--- src/rtl/pixel2map_pkg.sv ---
// Shared types and constants for the pixel -> map coordinate translator.
package pixel2map_pkg;

   // Zoom select; the value is the right-shift applied to screen offsets.
   typedef enum logic [1:0] {
      Z1 = 2'd0,
      Z2 = 2'd1,
      Z4 = 2'd2,
      Z8 = 2'd3
   } zoom_e;

   localparam int DEF_COORD_W  = 9;
   localparam int DEF_SCREEN_W = 320;
   localparam int DEF_SCREEN_H = 240;
   localparam int DEF_MAP_W    = 320;
   localparam int DEF_MAP_H    = 240;
   localparam int DEF_RATE_W   = 2;

   localparam int HALF_W = DEF_SCREEN_W / 2;
   localparam int HALF_H = DEF_SCREEN_H / 2;

   // Signed intermediate width: two extra bits hold the sum of two
   // coordinates and the sign of a negative offset without truncation.
   function automatic int calc_sw(input int coord_w);
      return coord_w + 2;
   endfunction

endpackage

--- src/rtl/pixel2map_axis.sv ---
// One axis of the translator: shift by zoom, add view centre, subtract the
// zoomed half-screen, then bound-check against the map and optionally clamp.
module pixel2map_axis
   import pixel2map_pkg::*;
#(
   parameter int COORD_W = DEF_COORD_W,
   parameter int SCREEN  = DEF_SCREEN_W,
   parameter int MAP     = DEF_MAP_W,
   parameter int RATE_W  = DEF_RATE_W,
   parameter int CLAMP   = 1
) (
   input  logic               clk,
   input  logic               rst_n,
   input  logic               s1_en,
   input  logic               s2_en,
   input  logic [COORD_W-1:0] pixel,
   input  logic [COORD_W-1:0] centre,
   input  logic [RATE_W-1:0]  rate,
   output logic [COORD_W-1:0] coord,
   output logic               oob
);

   localparam int TW = calc_sw(COORD_W);
   localparam logic signed [TW-1:0] HALF    = TW'(SCREEN / 2);
   localparam logic signed [TW-1:0] MAP_S   = TW'(MAP);
   localparam logic [COORD_W-1:0]   MAP_MAX = COORD_W'(MAP - 1);

   logic [COORD_W-1:0]     pix_sh;
   logic signed [TW-1:0]   half_sh;
   logic signed [TW-1:0]   t_d, t_q;
   logic [COORD_W-1:0]     coord_d, coord_q;
   logic                   oob_d, oob_q;
   logic                   neg, over;

   // Stage 1: signed offset from the view centre at the current zoom.
   always_comb begin
      pix_sh  = pixel >> rate;
      half_sh = HALF >>> rate;
      t_d     = t_q;
      if (s1_en) begin
         t_d = $signed({2'b00, pix_sh}) + $signed({2'b00, centre}) - half_sh;
      end
   end

   // Stage 2: bound check on the full-width value, then clamp or wrap.
   always_comb begin
      neg     = t_q[TW-1];
      over    = (t_q >= MAP_S);
      oob_d   = oob_q;
      coord_d = coord_q;
      if (s2_en) begin
         oob_d = neg | over;
         if ((CLAMP != 0) && neg) begin
            coord_d = '0;
         end else if ((CLAMP != 0) && over) begin
            coord_d = MAP_MAX;
         end else begin
            coord_d = t_q[COORD_W-1:0];
         end
      end
   end

   // Pipeline registers for both stages.
   always_ff @(posedge clk) begin
      if (!rst_n) begin
         t_q     <= '0;
         coord_q <= '0;
         oob_q   <= 1'b0;
      end else begin
         t_q     <= t_d;
         coord_q <= coord_d;
         oob_q   <= oob_d;
      end
   end

   assign coord = coord_q;
   assign oob   = oob_q;

endmodule

--- src/rtl/pixel2map_stream.sv ---
// Streaming pixel -> map translator: per-frame view shadow registers, a
// two-stage valid pipeline with valid/ready flow control, and two axis slices.
module pixel2map_stream
   import pixel2map_pkg::*;
#(
   parameter int COORD_W  = DEF_COORD_W,
   parameter int SCREEN_W = DEF_SCREEN_W,
   parameter int SCREEN_H = DEF_SCREEN_H,
   parameter int MAP_W    = DEF_MAP_W,
   parameter int MAP_H    = DEF_MAP_H,
   parameter int RATE_W   = DEF_RATE_W,
   parameter int CLAMP    = 1
) (
   input  logic               clk,
   input  logic               rst_n,
   input  logic               frame_start,
   input  logic [COORD_W-1:0] m,
   input  logic [COORD_W-1:0] n,
   input  logic [RATE_W-1:0]  rate,
   input  logic               in_valid,
   output logic               in_ready,
   input  logic [COORD_W-1:0] pixel_x,
   input  logic [COORD_W-1:0] pixel_y,
   output logic               out_valid,
   input  logic               out_ready,
   output logic [COORD_W-1:0] map_x,
   output logic [COORD_W-1:0] map_y,
   output logic               out_of_map
);

   logic [COORD_W-1:0] m_s_d, m_s_q;
   logic [COORD_W-1:0] n_s_d, n_s_q;
   logic [RATE_W-1:0]  rate_s_d, rate_s_q;
   logic               s1_valid_d, s1_valid_q;
   logic               s2_valid_d, s2_valid_q;
   logic               move;
   logic               oob_x, oob_y;

   // The whole pipeline advances together whenever the output slot is free
   // or being drained this cycle.
   assign move     = !s2_valid_q || out_ready;
   assign in_ready = move;

   // View shadow; the _d value feeds stage 1 so a pixel arriving with
   // frame_start already sees the new view.
   always_comb begin
      m_s_d    = m_s_q;
      n_s_d    = n_s_q;
      rate_s_d = rate_s_q;
      if (frame_start) begin
         m_s_d    = m;
         n_s_d    = n;
         rate_s_d = rate;
      end
   end

   // Valid bits shadow the data through both stages.
   always_comb begin
      s1_valid_d = s1_valid_q;
      s2_valid_d = s2_valid_q;
      if (move) begin
         s1_valid_d = in_valid;
         s2_valid_d = s1_valid_q;
      end
   end

   // View and valid registers; reset discards anything in flight.
   always_ff @(posedge clk) begin
      if (!rst_n) begin
         m_s_q      <= '0;
         n_s_q      <= '0;
         rate_s_q   <= '0;
         s1_valid_q <= 1'b0;
         s2_valid_q <= 1'b0;
      end else begin
         m_s_q      <= m_s_d;
         n_s_q      <= n_s_d;
         rate_s_q   <= rate_s_d;
         s1_valid_q <= s1_valid_d;
         s2_valid_q <= s2_valid_d;
      end
   end

   pixel2map_axis #(
      .COORD_W (COORD_W),
      .SCREEN  (SCREEN_W),
      .MAP     (MAP_W),
      .RATE_W  (RATE_W),
      .CLAMP   (CLAMP)
   ) u_axis_x (
      .clk    (clk),
      .rst_n  (rst_n),
      .s1_en  (move),
      .s2_en  (move),
      .pixel  (pixel_x),
      .centre (m_s_d),
      .rate   (rate_s_d),
      .coord  (map_x),
      .oob    (oob_x)
   );

   pixel2map_axis #(
      .COORD_W (COORD_W),
      .SCREEN  (SCREEN_H),
      .MAP     (MAP_H),
      .RATE_W  (RATE_W),
      .CLAMP   (CLAMP)
   ) u_axis_y (
      .clk    (clk),
      .rst_n  (rst_n),
      .s1_en  (move),
      .s2_en  (move),
      .pixel  (pixel_y),
      .centre (n_s_d),
      .rate   (rate_s_d),
      .coord  (map_y),
      .oob    (oob_y)
   );

   assign out_valid  = s2_valid_q;
   assign out_of_map = oob_x | oob_y;

endmodule

--- config.mk ---
export PLATFORM = asap7
export DESIGN_NAME = pixel2map_stream
export DESIGN_NICKNAME = d
export VERILOG_FILES = /design/src/rtl/pixel2map_pkg.sv /design/src/rtl/pixel2map_axis.sv /design/src/rtl/pixel2map_stream.sv
export SDC_FILE = /design/constraint.sdc
export NUM_CORES = 1
export LEC_CHECK = 0
export ABC_AREA = 1
export CORE_ASPECT_RATIO = 1.2
export CORE_UTILIZATION = 50
export CORNER = BC
export CTS_CLUSTER_SIZE = 10
export DETAILED_ROUTE_END_ITERATION = 8
export DONT_BUFFER_PORTS = 1
export PLACE_DENSITY = 0.7
export SETUP_SLACK_MARGIN = 2.0
export SYNTH_ARGS = -nofsm -noshare
export SYNTH_HDL_FRONTEND = slang
export SYNTH_SLANG_ARGS = --single-unit
--- constraint.sdc ---
# times in ps, capacitances in fF
create_clock -name clk -period 380 [get_ports clk]
set_clock_uncertainty 5 [all_clocks]
set_input_delay 19 -clock clk [delete_from_list [all_inputs] [get_ports clk]]
set_output_delay 19 -clock clk [all_outputs]
set_load 10 [all_outputs]
==> results of run 1 <==
synthesized netlist by cell type:
| cell type | n |
|---|---|
| XNOR2x2 | 1 |
| OAI21x1 | 91 |
| NOR2x2 | 3 |
| NAND2x2 | 9 |
| OR4x1 | 2 |
| AO21x1 | 53 |
| NAND2x1 | 76 |
| DFFHQNx1 | 63 |
| INVx4 | 1 |
| OA211x2 | 4 |
| AND2x2 | 23 |
| AO22x1 | 1 |
| BUFx6f | 4 |
| AOI21x1 | 108 |
| XOR2x2 | 22 |
| OR3x1 | 1 |
| INVx2 | 1 |
| AND3x1 | 9 |
| OA21x2 | 26 |
| NOR2x1 | 57 |
| INVx1 | 87 |
| BUFx2 | 20 |
| INVx3 | 1 |
| OR2x2 | 3 |
| NAND3x1 | 20 |
| BUFx12f | 2 |
| OAI22x1 | 3 |
| NOR3x1 | 8 |
| FAx1 | 4 |
| XOR2x1 | 1 |
| BUFx3 | 7 |
| TIELOx1 | 1 |
stage by stage:
| stage | util (%) | power, mW | std cells |
|---|---|---|---|
| 2_1_floorplan | - | 0.928 | 712 |
| 3_5_place_dp | 52.8 | 0.963 | 803 |
| 5_1_grt | 57.8 | 1.27 | 888 |
| 3_3_place_gp | 52.8 | 0.956 | 803 |
| 6_report | 57.8 | 1.23 | 888 |
| 4_1_cts | 56.3 | 1.22 | 866 |
report_power, final:
part	internal (mW)	switching, mW
clock	0.154	0.0964
combinational	0.250	0.374
sequential	0.333	0.0274
cell type report:
class                           instances  area share (%)
Clock buffer                           15            2.41
Tap cell                              102            3.19
Tie cell                                1          0.0469
Multi-Input combinational cell        525            61.8
Timing Repair Buffer                   92            8.48
Inverter                               90            4.35
Sequential cell                        63            19.7
worst max-delay path by stage:
stage / from / endpoint / cells after the start
finish: rate_s_q[0] / u_axis_y.t_q[8] / 17
floorplan: rate_s_q[0] / u_axis_y.t_q[8] / 17
detailed placement: rate_s_q[0] / u_axis_y.t_q[8] / 16
CTS: rate_s_q[0] / u_axis_y.t_q[8] / 16
global route: rate_s_q[0] / u_axis_y.t_q[8] / 17
global placement: rate_s_q[0] / u_axis_y.t_q[8] / 16
registers in the layout, summed over array words and instances, names as in the netlist:
signal and cells:
n_s_q 9, s1_valid_q 1, u_axis_y.oob 1, u_axis_x.oob 1, u_axis_x.t_q 11, u_axis_x.coord 9
rate_s_q 2, out_valid 1, u_axis_y.t_q 11, m_s_q 9, u_axis_y.coord 8
critical path, cell delays in order (launching register included):
cell,delay [ps]
DFFHQNx2,55
NOR2x2,13
NOR2x1,23
NAND2x1,16
AOI21x1,12
OAI21x1,18
FAx1,41
BUFx3,18
OAI21x1,12
AOI21x1,15
AND2x2,21
FAx1,18
INVx1,14
NAND3x1,9
OAI21x1,17
NOR2x1,16
XOR2x1,20
AOI21x1,9
cells by family after synthesis:
| family | share of synthesized area (%) |
|---|---|
| xor gates and xnor gates | 4.65 |
| other | 0.0527 |
| and+or+nand+nor | 25.6 |
| adders and majority gates | 0.983 |
| AOI/OAI and AO/OA | 38.0 |
| buffers and inverters | 8.67 |
| DFF | 22.1 |
metal layers:
| metal | GRT usage, % | routed length (um) | vias up |
|---|---|---|---|
| M7 | 0 | 0 | - |
| M6 | 0 | 0 | 0 |
| M5 | 2.51 | 41 | 0 |
| M4 | 2.97 | 156 | 34 |
| M3 | 17.9 | 792 | 280 |
| M2 | 20.6 | 625 | 3245 |
| M1 | - | - | 2480 |
repair_timing:
action | 4_1_cts | 5_1_grt
setup buffers | 0 | 20
endpoints found under the setup margin | 3 | 8
cloned | 0 | 0
hold buffers | 48 | 2
pin swaps | 1 | 18
hold endpoints to repair | 31 | 1
resized for setup | 1 | 6
==> summary.md, run 1 <==
| Metric | Value |
|---|---|
| Die Wd | 13.8 um |
| Post-DP HPWL | 1250 um |
| Clock root buffer master | BUFx4 |
| Fmax | 2.73 GHz |
| Hold Path Sink | n_s_q[8] |
| Worst Hold Depth | 5 |
| Final hold slack | 2.76 ps |
| Chip Height | 16.1 um |
| CTS tree | done |
| Gr usage total | 9.03% |
| Die Footprint | 222 um2 |
| Multi-input logic area | 57.6 um2 |
| Mapped Cells | 712 |
| Layout fillers | 827 |
| IO Count | 64 |
| Worst hold path type | input port to flop |
| Overflow after GRT | 0 |
| Leak | 56.7 nW |
| Most common cell after layout, fill and taps aside | AOI21x1 |
| Largest area contributor in the netlist | DFFHQNx1 |
| Wire per inst | 1.82 um |
| Min-delay src | n[8] |
| Fin Setup TNS | 0 ps |
| Area contributors post-synth | DFFHQNx1 (22%), AOI21x1 (15%), OAI21x1 (13%) |
| Avg Cell Area, Syn | 0.117 um2 |
| Ratio of cells with drive above 1 in the final layout | 26.2% |
| Max Slew Vio Count | 0 |
| Post-route design area | 93.2 um2 |
| Initial Util | 51.5% |
| Syn_nets | 759 |
| Nets@finish | 829 |
| Maximum VDD drop | 3.12 mV |
| DR pass1 iterations | 3 |
| TritonCTS Buffers | 9 |
| GP Congestion | 0.564 |
| Number of diodes | 0 |
| RSZ-0062 raised after global routing | true |
| CP startpoint kind | flop |
| Status | finished, final reports clean |
| Headroom to the max-slew limit | 52.4% |
| Vias post-DR | 6039 |
| Final hold viol count | 0 |
| P per Cell Area | 13200 nW/um2 |
| Setup ws final | 13.1 ps |
| Row count | 51 |
| Post-Syn Area | 83.1 um2 |
| Min Clock Period, post-route | 367 ps |
| I/O Buffers | 0 |
| Largest net degree at the start of global routing | 45 |
| Max clock buf depth | 2 |
| Number of global-route vias before repair | 5660 |
| RR Endpoint | u_axis_y.t_q[8] |
| CP required | 409 ps |
| Htree depth | 3 |
| Starting DRT DRC Count | 73 |
| CP endpoint kind | flop |
| Worst-Skew Late Latency | 47 ps |
| WL final | 1620 um |
| Worst-path maximum fanout | 5 |
| FF/Latch Area | 18.4 um2 |
| Worst-Margin Slew | 152 ps |
| Setup violators final | 0 |
| Top cell type's share of synthesized area | 22.1% |
| Flop2flop setup slack | 13 ps |
| Final ANT Viol Nets | 0 |
| Distinct cell type count after synthesis | 32 |
| Clk sinks | 63 |
| Worst reg2reg path depth | 17 |
| Core Area | 161 um2 |
| Worst Path Class, Setup | flop to flop |
| Seq/Total Area, Yosys | 22.1% |
| # DRC | 0 |
| Data arrival, critical path | 396 ps |
| Placement Cell Area | 85.1 um2 |
| Place WS | -4.32 ps |
| Final period utilization | 96.6% |
| Yosys warns | 1 |
| Area Growth Syn to Fin | 12.2% |
| Most frequent cells in the layout | AOI21x1 (108), OAI21x1 (91), INVx1 (86) |
| Worst-path clk slew | 17 ps |
| Register bit total from synthesis | 63 |
| Global-route wire length before repair | 2650 um |
| Vias per cell | 6.80 |
| Start of the worst register-to-register path | rate_s_q[0] |
| Max-cap check violation count | 0 |
Power figures use the tool's default switching activity.
==> inputs of run 2 (changes only) <==
CORE_ASPECT_RATIO = default   (was 1.2)
==> run 2 against run 1 <==
  * Total power down 1.7%
  * Critical path depth increased by 2
  * Die area is essentially flat
  * Final cell count fell by 0.68%
  * Maximum frequency decreased by 0.16%
  * Hold slack got worse by 0.90 ps
  * Sequential share of layout area grew 0.11 points
  * Via count grew 1.1%
  * Non-clock buffer count is 2 higher
  * Global-route usage up 0.18 points
  * Combinational power rose by 1%
  * Largest cell class unchanged
==> summary.md, run 2 (synthesized netlist as in run 1, its figures left out) <==
| Metric | Value |
|---|---|
| I/O Buffers | 0 |
| Ratio of cells with drive above 1 in the final layout | 26.4% |
| Max Slew Vio Count | 0 |
| Status | finished, final reports clean |
| Number of global-route vias before repair | 5591 |
| Final hold viol count | 0 |
| Start of the worst register-to-register path | rate_s_q[0] |
| Global-route wire length before repair | 2690 um |
| # DRC | 0 |
| Worst-Skew Late Latency | 47 ps |
| Most frequent cells in the layout | AOI21x1 (108), OAI21x1 (91), INVx1 (86) |
| Wire per inst | 1.86 um |
| IO Count | 64 |
| Hold Path Sink | n_s_q[3] |
| Core Area | 163 um2 |
| Final ANT Viol Nets | 0 |
| Worst-Margin Slew | 155 ps |
| Starting DRT DRC Count | 96 |
| Maximum VDD drop | 3.77 mV |
| CP startpoint kind | flop |
| Number of diodes | 0 |
| Worst-path maximum fanout | 6 |
| Fin Setup TNS | 0 ps |
| Power consumption | 1.21 mW |
| Die Wd | 14.9 um |
| Chip Height | 14.9 um |
| Worst Hold Depth | 5 |
| Placement Cell Area | 84.5 um2 |
| Worst Path Class, Setup | flop to flop |
| Headroom to the max-slew limit | 51.4% |
| Worst hold path type | input port to flop |
| Area Growth Syn to Fin | 11.6% |
| Initial Util | 50.9% |
| Min-delay src | n[3] |
| Post-route design area | 92.7 um2 |
| P per Cell Area | 13100 nW/um2 |
| Setup violators final | 0 |
| Leak | 56.4 nW |
| Gr usage total | 9.21% |
| Row count | 47 |
| Max-cap check violation count | 0 |
| Nets@finish | 831 |
| Post-DP HPWL | 1260 um |
| Htree depth | 3 |
| TritonCTS Buffers | 9 |
| Vias post-DR | 6103 |
| Largest net degree at the start of global routing | 45 |
| DR pass1 iterations | 3 |
| CP endpoint kind | flop |
| GP Congestion | 0.533 |
| Final period utilization | 96.7% |
| Flop2flop setup slack | 12 ps |
| Final core utilization | 56.9% |
| Clock root buffer master | BUFx4 |
| Min Clock Period, post-route | 368 ps |
| Fmax | 2.72 GHz |
| WL final | 1640 um |
| Vias per cell | 6.92 |
| Beginning of the critical path | rate_s_q[0] |
| Die Footprint | 222 um2 |
| Clk sinks | 63 |
| RR Endpoint | u_axis_x.t_q[8] |
| CP required | 411 ps |
| Most common cell after layout, fill and taps aside | AOI21x1 |
| Worst reg2reg path depth | 19 |
| Max clock buf depth | 2 |
| CTS tree | done |
| Overflow after GRT | 0 |
| RSZ-0062 raised after global routing | true |
| Data arrival, critical path | 399 ps |
| Top Registers | u_axis_x.t_q (11), u_axis_y.t_q (11) |
| Worst-path clk slew | 17 ps |
run 2: changes by cell type in the layout (fill, tap and decap cells not counted), sizes merged:
cell | previous run | this run
INV | 90 | 91
BUF | 107 | 108
run 2: how the worst max path moves through the flow:
stage | to | slack [ps]
after floorplan | u_axis_y.t_q[8] | 4
after global placement | u_axis_y.t_q[8] | 3
after detailed placement | u_axis_y.t_q[8] | -6
after CTS | u_axis_y.t_q[8] | 2
after global routing | u_axis_y.t_q[8] | -0.9
final | u_axis_x.t_q[8] | 12
run 2: metrics by stage:
step                worst slack [ps]  cells  hold WS, ps
CTS                             2.11    858       0.0257
finish                          12.5    882         1.86
global route                  -0.902    882        0.723
floorplan                       4.11    712         24.6
global placement                2.63    792         15.9
detailed placement             -6.22    792         15.7
run 2: metal layers:
| layer | share of wire [%] | GRT usage [%] | wire length [um] |
|---|---|---|---|
| M7 | 0 | 0 | 0 |
| M6 | 0 | 0 | 0 |
| M4 | 10 | 3.07 | 167 |
| M3 | 48 | 17.8 | 794 |
| M5 | 2.4 | 2.59 | 40 |
| M2 | 39 | 21.4 | 642 |
run 2: worst max-delay path: stages (launching register included):
cell and delay, ps:
DFFHQNx2 55, INVx3 13, NAND2x2 11, BUFx6f 19, AOI21x1 15, OAI21x1 14, NAND3x1 22, AO21x1 21
XOR2x2 25, NAND2x2 12, FAx1 20, INVx1 21, NOR2x1 12, INVx1 9, AOI21x1 9, OAI21x1 14
NAND2x1 9, OAI21x1 15, XOR2x2 24, AOI21x1 8
run 2: what timing repair did:
item / in CTS / in global routing
hold buffers: 50 / 0
endpoints found under the setup margin: 7 / 8
setup buffers: 1 / 24
gates resized for setup: 2 / 6
endpoints found under the hold margin: 31 / 0
pin swaps: 4 / 28
run 2: cell type report:
class,instances,area [um2]
clock buffer,14,1.90
clock inverter,1,0.0729
fill,870,70.4
inverter,90,4.05
multi-input combinational,525,57.6
sequential,63,18.4
tap,94,2.74
tie,1,0.0437
timing repair buffer,94,7.92
run 2: power by group:
group | switching [mW] | total [mW] | internal [mW] | leakage [nW]
Combinational | 0.376 | 0.630 | 0.254 | 44.5
Clock | 0.0971 | 0.223 | 0.126 | 1.64
Sequential | 0.0272 | 0.360 | 0.332 | 10.2
Total | 0.501 | 1.21 | 0.713 | 56.4
==> inputs of run 3 (changes only) <==
CORE_MARGIN = 3   (was default)
==> run 3 against run 2 <==
  * Sequential cell count did not move
  * Hold slack improved by 0.15 ps
  * Global-route usage decreased by 3.3 points
  * Clock power down 10%
  * Utilization grew 1.7 points
  * Die area rose by 61%
==> summary.md, run 3 (synthesized netlist as in run 1, its figures left out) <==
| Metric | Value |
|---|---|
| Status | finished, final reports clean |
| Setup violators final | 0 |
| Htree depth | 3 |
| Chip Height | 18.9 um |
| IO Count | 64 |
| Final core utilization | 58.6% |
| Headroom to the max-slew limit | 64.2% |
| Finished Layout Cells | 897 |
| Global-route wire length before repair | 2830 um |
| Nets@finish | 848 |
| Worst reg2reg path depth | 15 |
| Max Slew Vio Count | 0 |
| Max-cap check violation count | 0 |
| Place WS | -3.17 ps |
| Critical path's top delay family | compound AO/OA/AOI/OAI gates |
| Worst Path Class, Setup | flop to flop |
| CP startpoint kind | flop |
| CTS tree | done |
| Vias post-DR | 6103 |
| CP required | 409 ps |
| # DRC | 0 |
| Maximum VDD drop | 3.09 mV |
| Final ANT Viol Nets | 0 |
| Worst path bufs/invs | 2 |
| CP endpoint kind | flop |
| Area Growth Syn to Fin | 12.6% |
| Worst setup path endpoint | u_axis_y.t_q[8] |
| Row count | 46 |
| Clock root buffer master | BUFx4 |
| Worst-path maximum fanout | 17 |
| Most common cell after layout, fill and taps aside | AOI21x1 |
| P per Cell Area | 12700 nW/um2 |
| Number of global-route vias before repair | 5690 |
| Wire per inst | 1.95 um |
| Slowest cell on the critical path | FAx1 |
| Number of diodes | 0 |
| Final period utilization | 97.5% |
| RR Endpoint | u_axis_y.t_q[8] |
| Post-route design area | 93.5 um2 |
| Vias per cell | 6.80 |
| Worst Hold Depth | 4 |
| Worst-Skew Late Latency | 47 ps |
| Min Clock Period, post-route | 370 ps |
| Final hold viol count | 0 |
| Leak | 56.8 nW |
| Fmax | 2.70 GHz |
| Crit-path cells | OAI21x1, BUFx6f, AND3x1, OAI21x1, FAx1, OAI21x1, AOI21x1, AND2x2, FAx1, INVx1, NAND3x1, OAI21x1, NOR2x1, XOR2x1, AOI21x1 |
| Initial Util | 52.0% |
| GP Congestion | 0.562 |
| Most used cell, CP | OAI21x1 |
| Worst hold path type | input port to flop |
| Fin Setup TNS | 0 ps |
| Clk sinks | 63 |
| Start of the worst register-to-register path | rate_s_q[1] |
| Placed Cells | 790 |
| Top Registers | u_axis_x.t_q (11), u_axis_y.t_q (11) |
| Worst-Margin Slew | 115 ps |
| Crit path depth | 15 |
| Post-DP HPWL | 1370 um |
| Most frequent cells in the layout | AOI21x1 (108), OAI21x1 (91), INVx1 (86) |
| Data arrival, critical path | 400 ps |
| Largest stage delay on the critical path | 61 ps |
| Starting DRT DRC Count | 77 |
| Setup ws final | 9.68 ps |
| WL final | 1750 um |
| Flop2flop setup slack | 10 ps |
| I/O Buffers | 0 |
| Largest net degree at the start of global routing | 45 |
| Worst-path clk slew | 17 ps |
| Die Wd | 18.9 um |
| Core Area | 160 um2 |
| DR pass1 iterations | 4 |
| Die Footprint | 357 um2 |
| Gr usage total | 5.94% |
| Overflow after GRT | 0 |
| Placement Cell Area | 84.7 um2 |
| Max clock buf depth | 2 |
| TritonCTS Buffers | 9 |
| Beginning of the critical path | rate_s_q[1] |
| Ratio of cells with drive above 1 in the final layout | 27.7% |
-- run 3: worst min-delay path: cells and delay by family --
family	cells	cell delay, ps
buffers and inverters	2	24
AND/OR/NAND/NOR	1	5
AO/OA/AOI/OAI	1	15
-- run 3: power by group --
part	internal, mW	switching (mW)	leakage (nW)	total (mW)
clock network	0.104	0.0960	1.37	0.200
registers	0.332	0.0270	10.2	0.359
logic	0.251	0.373	45.2	0.624
total	0.688	0.496	56.8	1.18
-- run 3: repair_timing --
item / in CTS / in global routing
hold buffers: 77 / 0
endpoints found under the hold margin: 37 / 0
gates resized for setup: 1 / 2
pin swaps: 1 / 16
setup buffers: 0 / 15
endpoints found under the setup margin: 3 / 8
-- run 3: worst min path at each step --
stage	slack, ps	end	from
6_report	2	n_s_q[3]	frame_start
2_1_floorplan	25	s1_valid_q	rst_n
3_3_place_gp	17	out_valid	rst_n
5_1_grt	0.4	n_s_q[3]	frame_start
3_5_place_dp	17	out_valid	rst_n
4_1_cts	2	m_s_q[1]	frame_start
-- run 3: area by class of cell --
| class | instances | area, um2 |
|---|---|---|
| clock buffer | 13 | 1.57 |
| inverter | 90 | 4.05 |
| clock inverter | 2 | 0.146 |
| tie | 1 | 0.0437 |
| multi-input combinational | 525 | 57.5 |
| timing repair buffer | 111 | 9.11 |
| sequential | 63 | 18.4 |
| tap | 92 | 2.68 |
| fill | 829 | 66.1 |
-- run 3: through the flow --
stage / hold slack (ps) / power (mW)
6_report: 2.01 / 1.18
5_1_grt: 0.375 / 1.23
4_1_cts: 2.38 / 1.18
3_5_place_dp: 17.1 / 0.965
3_3_place_gp: 17.0 / 0.958
2_1_floorplan: 24.6 / 0.928
-- run 3: metal layers --
metal	up-vias	global-route usage (%)	wire, um
M1	2517	-	-
M2	3258	13.9	712
M3	293	10.7	788
M4	35	2.79	209
M5	0	1.52	43
M6	0	0	0
M7	-	0	0
